`src/rtl/prf_freelist_pkg.sv`:
```
// Shared sizing and types for the physical register free list, rename table, RRAT and ROB.
package prf_freelist_pkg;

  localparam int PRF_SIZE = 64;
  localparam int ARF_SIZE = 32;
  localparam int PRF_IDX  = $clog2(PRF_SIZE);

  typedef logic [PRF_IDX-1:0] prf_tag_t;
  typedef logic [PRF_IDX:0]   fl_ptr_t;

  // Tags above the architectural range start out free; the rest of the ring is don't-care.
  function automatic prf_tag_t fl_reset_tag(int unsigned idx);
    return (idx < PRF_SIZE - ARF_SIZE) ? prf_tag_t'(ARF_SIZE + idx) : '0;
  endfunction

endpackage

```
`src/rtl/prf_freelist.sv`:
```
// Circular free list of PRF tags: two allocations from the head, two retirements into the tail,
// and single-cycle rewind of the head to the retired point on flush.
module prf_freelist
  import prf_freelist_pkg::*;
(
  input  logic               clock,
  input  logic               reset,
  input  logic               used_1,
  input  logic               used_2,
  input  logic               retire_valid_1,
  input  logic [PRF_IDX-1:0] retire_old_1,
  input  logic               retire_valid_2,
  input  logic [PRF_IDX-1:0] retire_old_2,
  input  logic               flush,
  output logic [PRF_IDX-1:0] free_reg_1,
  output logic [PRF_IDX-1:0] free_reg_2,
  output logic               free_valid_1,
  output logic               free_valid_2,
  output logic [PRF_IDX:0]   free_count,
  output logic               err_underflow
);

  prf_tag_t fl_q [PRF_SIZE];

  fl_ptr_t  head_q, head_d;
  fl_ptr_t  tail_q, tail_d;
  fl_ptr_t  arch_q, arch_d;
  logic     err_q, err_d;

  fl_ptr_t  count;
  fl_ptr_t  count_d;
  fl_ptr_t  n_alloc;
  fl_ptr_t  n_ret;
  fl_ptr_t  grant;
  logic     over_req;
  prf_tag_t head_idx1;
  prf_tag_t slot2_idx;

  always_comb begin
    count     = tail_q - head_q;
    n_alloc   = fl_ptr_t'(used_1) + fl_ptr_t'(used_2);
    n_ret     = fl_ptr_t'(retire_valid_1) + fl_ptr_t'(retire_valid_2);
    // A flush cycle ignores allocation requests, so it can never underflow.
    over_req  = !flush && (n_alloc > count);
    grant     = flush ? '0 : (over_req ? count : n_alloc);
    tail_d    = tail_q + n_ret;
    arch_d    = arch_q + n_ret;
    head_d    = flush ? arch_d : (head_q + grant);
    err_d     = err_q | over_req;
    count_d   = tail_d - head_d;
    head_idx1 = head_q[PRF_IDX-1:0] + prf_tag_t'(1);
    slot2_idx = tail_q[PRF_IDX-1:0] + prf_tag_t'(retire_valid_1);
  end

  always_ff @(posedge clock or negedge reset) begin
    if (!reset) begin
      head_q <= '0;
      tail_q <= fl_ptr_t'(PRF_SIZE - ARF_SIZE);
      arch_q <= '0;
      err_q  <= 1'b0;
    end else begin
      head_q <= head_d;
      tail_q <= tail_d;
      arch_q <= arch_d;
      err_q  <= err_d;
    end
  end

  always_ff @(posedge clock or negedge reset) begin
    if (!reset) begin
      for (int i = 0; i < PRF_SIZE; i++) begin
        fl_q[i] <= fl_reset_tag(i);
      end
    end else begin
      if (retire_valid_1) begin
        fl_q[tail_q[PRF_IDX-1:0]] <= retire_old_1;
      end
      if (retire_valid_2) begin
        fl_q[slot2_idx] <= retire_old_2;
      end
    end
  end

  assign free_reg_1    = fl_q[head_q[PRF_IDX-1:0]];
  assign free_reg_2    = fl_q[head_idx1];
  assign free_valid_1  = (count != '0);
  assign free_valid_2  = (count > fl_ptr_t'(1));
  assign free_count    = count;
  assign err_underflow = err_q;

  // Legal traffic never returns more tags than the ring can hold.
  a_no_overflow: assert property (@(posedge clock) disable iff (!reset)
    count_d <= fl_ptr_t'(PRF_SIZE))
    else $error("prf_freelist: free count would exceed PRF_SIZE");

endmodule

```
`config.mk`:
```
export PLATFORM = asap7
export DESIGN_NAME = prf_freelist
export DESIGN_NICKNAME = d
export VERILOG_FILES = /design/src/rtl/prf_freelist_pkg.sv /design/src/rtl/prf_freelist.sv
export SDC_FILE = /design/constraint.sdc
export NUM_CORES = 1
export LEC_CHECK = 0
export BUFFER_PORTS_ARGS = -buffer_cell BUFx2_ASAP7_75t_R
export CAP_MARGIN = 20
export CORE_UTILIZATION = 60
export CORNER = BC
export CTS_CLUSTER_DIAMETER = 15
export DETAILED_ROUTE_END_ITERATION = 10
export GPL_TIMING_DRIVEN = 1
export HOLD_SLACK_MARGIN = 15.0
export PLACE_DENSITY = 0.76
export SYNTH_ARGS = -nofsm -noshare
export SYNTH_HDL_FRONTEND = slang
export SYNTH_SLANG_ARGS = --single-unit
```
`constraint.sdc`:
```
# times in ps, capacitances in fF
create_clock -name clock -period 1100 [get_ports clock]
set_input_delay 55 -clock clock [delete_from_list [all_inputs] [get_ports clock]]
set_output_delay 55 -clock clock [all_outputs]
set_load 10 [all_outputs]
```
-- Yosys cells after proc, flatten, opt, wreduce, memory -nomap -nowiden
Index checks and enable logic that the tools add are counted.
- flip-flop bits (word level): 406
- bits of input ports: 19
- output and inout port bits: 22
- logic and storage cells: 111
- $add $sub $neg: 8
- magnitude comparators: 8
- multiplexer cells: 17
- bitwise gates (word level): 5
- reduce and logical (&&, ||, !) cells: 5
- operator list (cell ; number):
    $bwmux W384 ; 2
    $mux W384 ; 2
    $bmux W6 S6 ; 2
    $demux W6 S6 ; 2
    $mux W6 ; 6
    $ge A7 B7 Y1 const B ; 4
    $not A6 Y7 ; 4
    $mux W7 ; 3
    $add A7 B2 Y7 ; 2
    $lt A7 B1 Y1 const B ; 2
    $add A7 B7 Y7 ; 1
    $gt A2 B7 Y1 ; 1
    $gt A7 B1 Y1 const B ; 1
    $reduce_bool A7 Y1 ; 1
    $sub A7 B7 Y7 ; 1
    $add A6 B1 Y6 ; 1
    $add A6 B1 Y6 const B ; 1
    $add A1 B1 Y2 ; 2
    $logic_and A1 B1 Y1 ; 3
    $logic_not A1 Y1 ; 1
    $or A1 B1 Y1 ; 1

-- Longest topological paths before layout
- depth in word-level cells: 9
- gate-level depth with buffers: 22
- gate-level depth less buffers: 17

-- Worst setup path before layout
OpenSTA, ideal clock, no wires.
- path type: flip-flop to flip-flop
- from: register head_q[0]
- to: register head_q[6]
- setup time: 14.7 ps
- arrival time: 488.3 ps
- required time: 1085.3 ps
- slack: 596.9 ps
- stages on the path, launching flop included: 23
- buffers on the path: 5
- clock period less this slack: 503.1 ps
- path through: DFFASRHQNx1 -> BUFx6f -> INVx2 -> BUFx3 -> BUFx2 -> BUFx2 -> BUFx2 -> NAND2x1 -> FAx1 -> INVx1 -> MAJx2 -> AOI221x1 -> NOR2x1 -> XNOR2x2 -> INVx1 -> OR5x1 -> AO211x2 -> FAx1 -> INVx1 -> OR3x1 -> XOR2x2 -> AND2x2 -> AO21x1
- word-level cells in the longest chain between the ends: 7
- RTL lines (element ; line ; source):
    start: declaration ; prf_freelist.sv:25 ; fl_ptr_t head_q, head_d;
    start signal: assignment ; prf_freelist.sv:57 ; head_q <= '0;
    start signal: assignment ; prf_freelist.sv:62 ; head_q <= head_d;
    $sub A7 B7 Y7 (*) ; prf_freelist.sv:40 ; count = tail_q - head_q;
    named net free_count[6] ; prf_freelist.sv:19 ; output logic [PRF_IDX:0] free_count,
    $gt A2 B7 Y1 ; prf_freelist.sv:44 ; over_req = !flush && (n_alloc > count);
    $logic_and A1 B1 Y1 ; prf_freelist.sv:44 ;
    $mux W7 (*) (2 in series) ; prf_freelist.sv:45 ; grant = flush ? '0 : (over_req ? count : n_alloc);
    $add A7 B7 Y7 (*) ; prf_freelist.sv:48 ; head_d = flush ? arch_d : (head_q + grant);
    $mux W7 (*) ; prf_freelist.sv:48 ;
    named net head_d[6] ; prf_freelist.sv:25 ;
Mark *: on every way through the listed nets, which the timed path passes. The rest lies on a longest branch.

-- Final worst setup path
- from: register head_q[0]
- to: output free_reg_2[1]
- word-level cells in the longest chain between the ends: 5
- RTL lines (element ; line ; source):
    $add A6 B1 Y6 ; prf_freelist.sv:51 ; head_idx1 = head_q[PRF_IDX-1:0] + prf_tag_t'(1);
    $not A6 Y7 (not written as such) ; prf_freelist.sv:85 ; assign free_reg_2 = fl_q[head_idx1];
    $bmux W6 S6 ; prf_freelist.sv:85 ;
    $mux W6 (not written as such) (2 in series) ; prf_freelist.sv:85 ;
    end: declaration ; prf_freelist.sv:16 ; output logic [PRF_IDX-1:0] free_reg_2,
Every way passes these cells. The select of a mux whose other input is x is not followed.

==> flow_summary.ini <==
[outcome]
status = finished with violations
violations = slew limit

[timing]
timing.fmax_mhz = 1528
tns_ps = 0
final.period_utilization_pct = 59.49
rsz0062_at_grt = false
finalSetupViolations = 0
min_period_ps = 654.4
tightest_slew_ps = 407.5
finalHoldViolCount = 0
fin_worst_skew_ps = 9.110
maxSlewHeadroom_pct = -27.36
drv_slew = 84

[floorplan]
start_util_pct = 60.84
pin_count = 41
die_w_um = 28.24
num_rows = 96
core_um2 = 678.8
fp.dieH_um = 28.24
die_area_um2 = 797.2

[yosys]
synth_top_area_share_pct = 37.27
synth-adder-area-share_pct = 0.3248
avgSynthCellArea_um2 = 0.1315
ys.flop_type = DFFASRHQNx1
ys_types = 49
ys_async_sr_fraction_pct = 100.0
ys_seq_area_share_pct = 37.27
ys_ff_latch = 406
synthTopCellsByCount = DFFASRHQNx1 (406), OA211x2 (328), INVx1 (325)
yosys.area.top_type = DFFASRHQNx1
synth_area_um2 = 413.0
synthesis.instances = 3140
synth_simple_gate_area_share_pct = 17.70
ys_top_cells_by_area = DFFASRHQNx1 (37%), OA211x2 (9.3%), AO32x1 (6.4%)
yosysWarnings = 1
synthXorXnorAreaFrac_pct = 1.285
synth-compound-area-share_pct = 33.59
synth_comb_area_leader = compound AO/OA/AOI/OAI gates
yosysMostFrequentCell = DFFASRHQNx1

[power]
max-vdd-ir-drop_uv = 5450
powerDensity_nw_per_um2 = 10220
p_leak_uw = 0.2149

[clock_network]
cts_made_buffers = 23
cts_tree = built
clk_latency_ps = 75
root_buffer = BUFx8
clock_path_buffers = 3
clock_sinks = 406
htreeDepth = 1
post_cts_resized = 0
cts.clk_slew.worst_paths_ps = 16

[cells_and_area]
final_util_pct = 63.11
fillers = 3564
num-nets-final = 3332
drive_gt1_share_pct = 20.64
syn2layout_area_growth_pct = 3.742
n_antenna_cell = 0

[grt]
grt_pass1_wl_um = 18410
gr-usage-all-layers_pct = 18.70
grt_max_degree = 127
gr-total-overflow = 0
grt_pass1_vias = 29731

[setup_path]
critPathLaunch = head_q[0]
end_kind = primary output
path_class = reg -> out
rr_startpoint = head_q[3]
cp-start-kind = register
arrival_ps = 599
path_max_fanout = 115
critPathRequiredTime_ps = 1045

[run]
maxCapViolCount = 0

[placement]
io_buffer_count = 40
dp_hpwl_um = 7693
gp_congestion = 0.6262

[routing]
dr.pass1.iters = 7
post_drt_via_cell_ratio = 9.966
vias = 35518
drt_iter0_drc = 1939
routed_wl_um = 12940
postRouteAntennaNets = 0
drcViolationCount = 0
wl_per_cell_um = 3.629

[worst_hold_path]
worstHoldStart = retire_valid_1
hold_path.class = in -> reg
-- worst paths after layout --
kind	cells after the start	to	slack (ps)
setup reg to reg	15	head_q[6]	594
hold reg to reg	1	err_underflow	39
setup / recovery	10	free_reg_2[1]	446
max in group asynchronous	6	fl_q[372]	849
min in group asynchronous	4	fl_q[211]	29
hold / removal	3	tail_q[0]	20
-- cells by family (layout without fill, tap and decap cells) --
kind of cell / after synthesis / after routing
simple gates: 826 / 826
buf+inv: 667 / 445
compound gates: 1199 / 1199
other cells: 1 / 406
flops: 406 / 406
fa+ha+maj: 8 / 8
xor+xnor: 33 / 33
-- worst max-delay path, cell delays in order (launching register included) --
cell and delay (ps):
DFFASRHQNx1 49, BUFx3 36, BUFx6f 57, OR3x1 51, XNOR2x2 69, OR4x1 47
OA211x2 28, OR3x1 21, AND3x1 14, AO21x1 21, BUFx2 28
-- layer usage --
| layer | track usage (%) | wire length [um] | up-vias |
|---|---|---|---|
| M7 | 0 | 0 | - |
| M6 | 0 | 14 | 0 |
| M5 | 4.288 | 531 | 20 |
| M4 | 7.205 | 2717 | 467 |
| M3 | 38.70 | 6306 | 4787 |
| M2 | 41.49 | 3366 | 18818 |
| M1 | - | - | 11426 |
-- sequential cells by signal, summed over array words and instances, names as in the netlist --
| register | count |
|---|---|
| arch_q | 7 |
| err_underflow | 1 |
| fl_q | 384 |
| head_q | 7 |
| tail_q | 7 |
-- where the power goes --
group	internal (uW)	switching, uW	leakage, uW
registers	926	243	0.0467
logic	1280	1500	0.159
clock network	219	203	0.00867
-- placed cells by master (no fill, tap or decap), drive strengths merged, types with 2 or more instances in the layout --
cell type	instances
BUF	108
AOI221	5
OR4	8
AND3	96
DFFASRHQN	406
AND5	2
MAJ	4
OAI21	13
AO211	5
NAND2	236
XNOR2	23
FA	4
OR3	155
NOR3	2
XOR2	10
AO21	324
AO222	7
AND4	17
OR2	33
NOR2	193
OA21	24
OR5	3
AO32	227
AO221	180
TIEHI	406
AOI211	7
AND2	81
AO31	4
OA222	6
AOI21	60
OA211	328
OA22	4
INV	337
-- timing repair --
action                                 4_1_cts  5_1_grt
setup buffers                                0        0
hold buffers                                 7        0
endpoints found under the hold margin       63        0
-- stage by stage --
stage | instances | worst slack, ps | hold WS (ps) | total power [uW] | cell area [um^2]
final | 3564 | 445.6 | 20.28 | 4379 | 428.4
after detailed placement | 3518 | 579.4 | 38.05 | 3860 | 418.9
after global placement | 3511 | 589.7 | 39.10 | 3818 | 417.2
after global routing | 3564 | 456.8 | 17.89 | 4443 | 428.4
after CTS | 3564 | 502.1 | 17.44 | 4279 | 428.4
after floorplan | 3545 | 596.9 | 29.21 | 3479 | 430.7
-- area by class of cell --
cell class              count  area, um^2  area share [%]
well taps                 241       7.028           1.640
inverters                 331       14.61           3.410
clock buffers              33       8.544           1.994
flip-flops and latches    406       153.9           35.92
repair buffers             75       7.669           1.790
tie cells                 406       17.76           4.145
multi-input cells        2066       218.5           50.99
clock inverters             6      0.4520          0.1055
(Power assumes the default switching activity.)
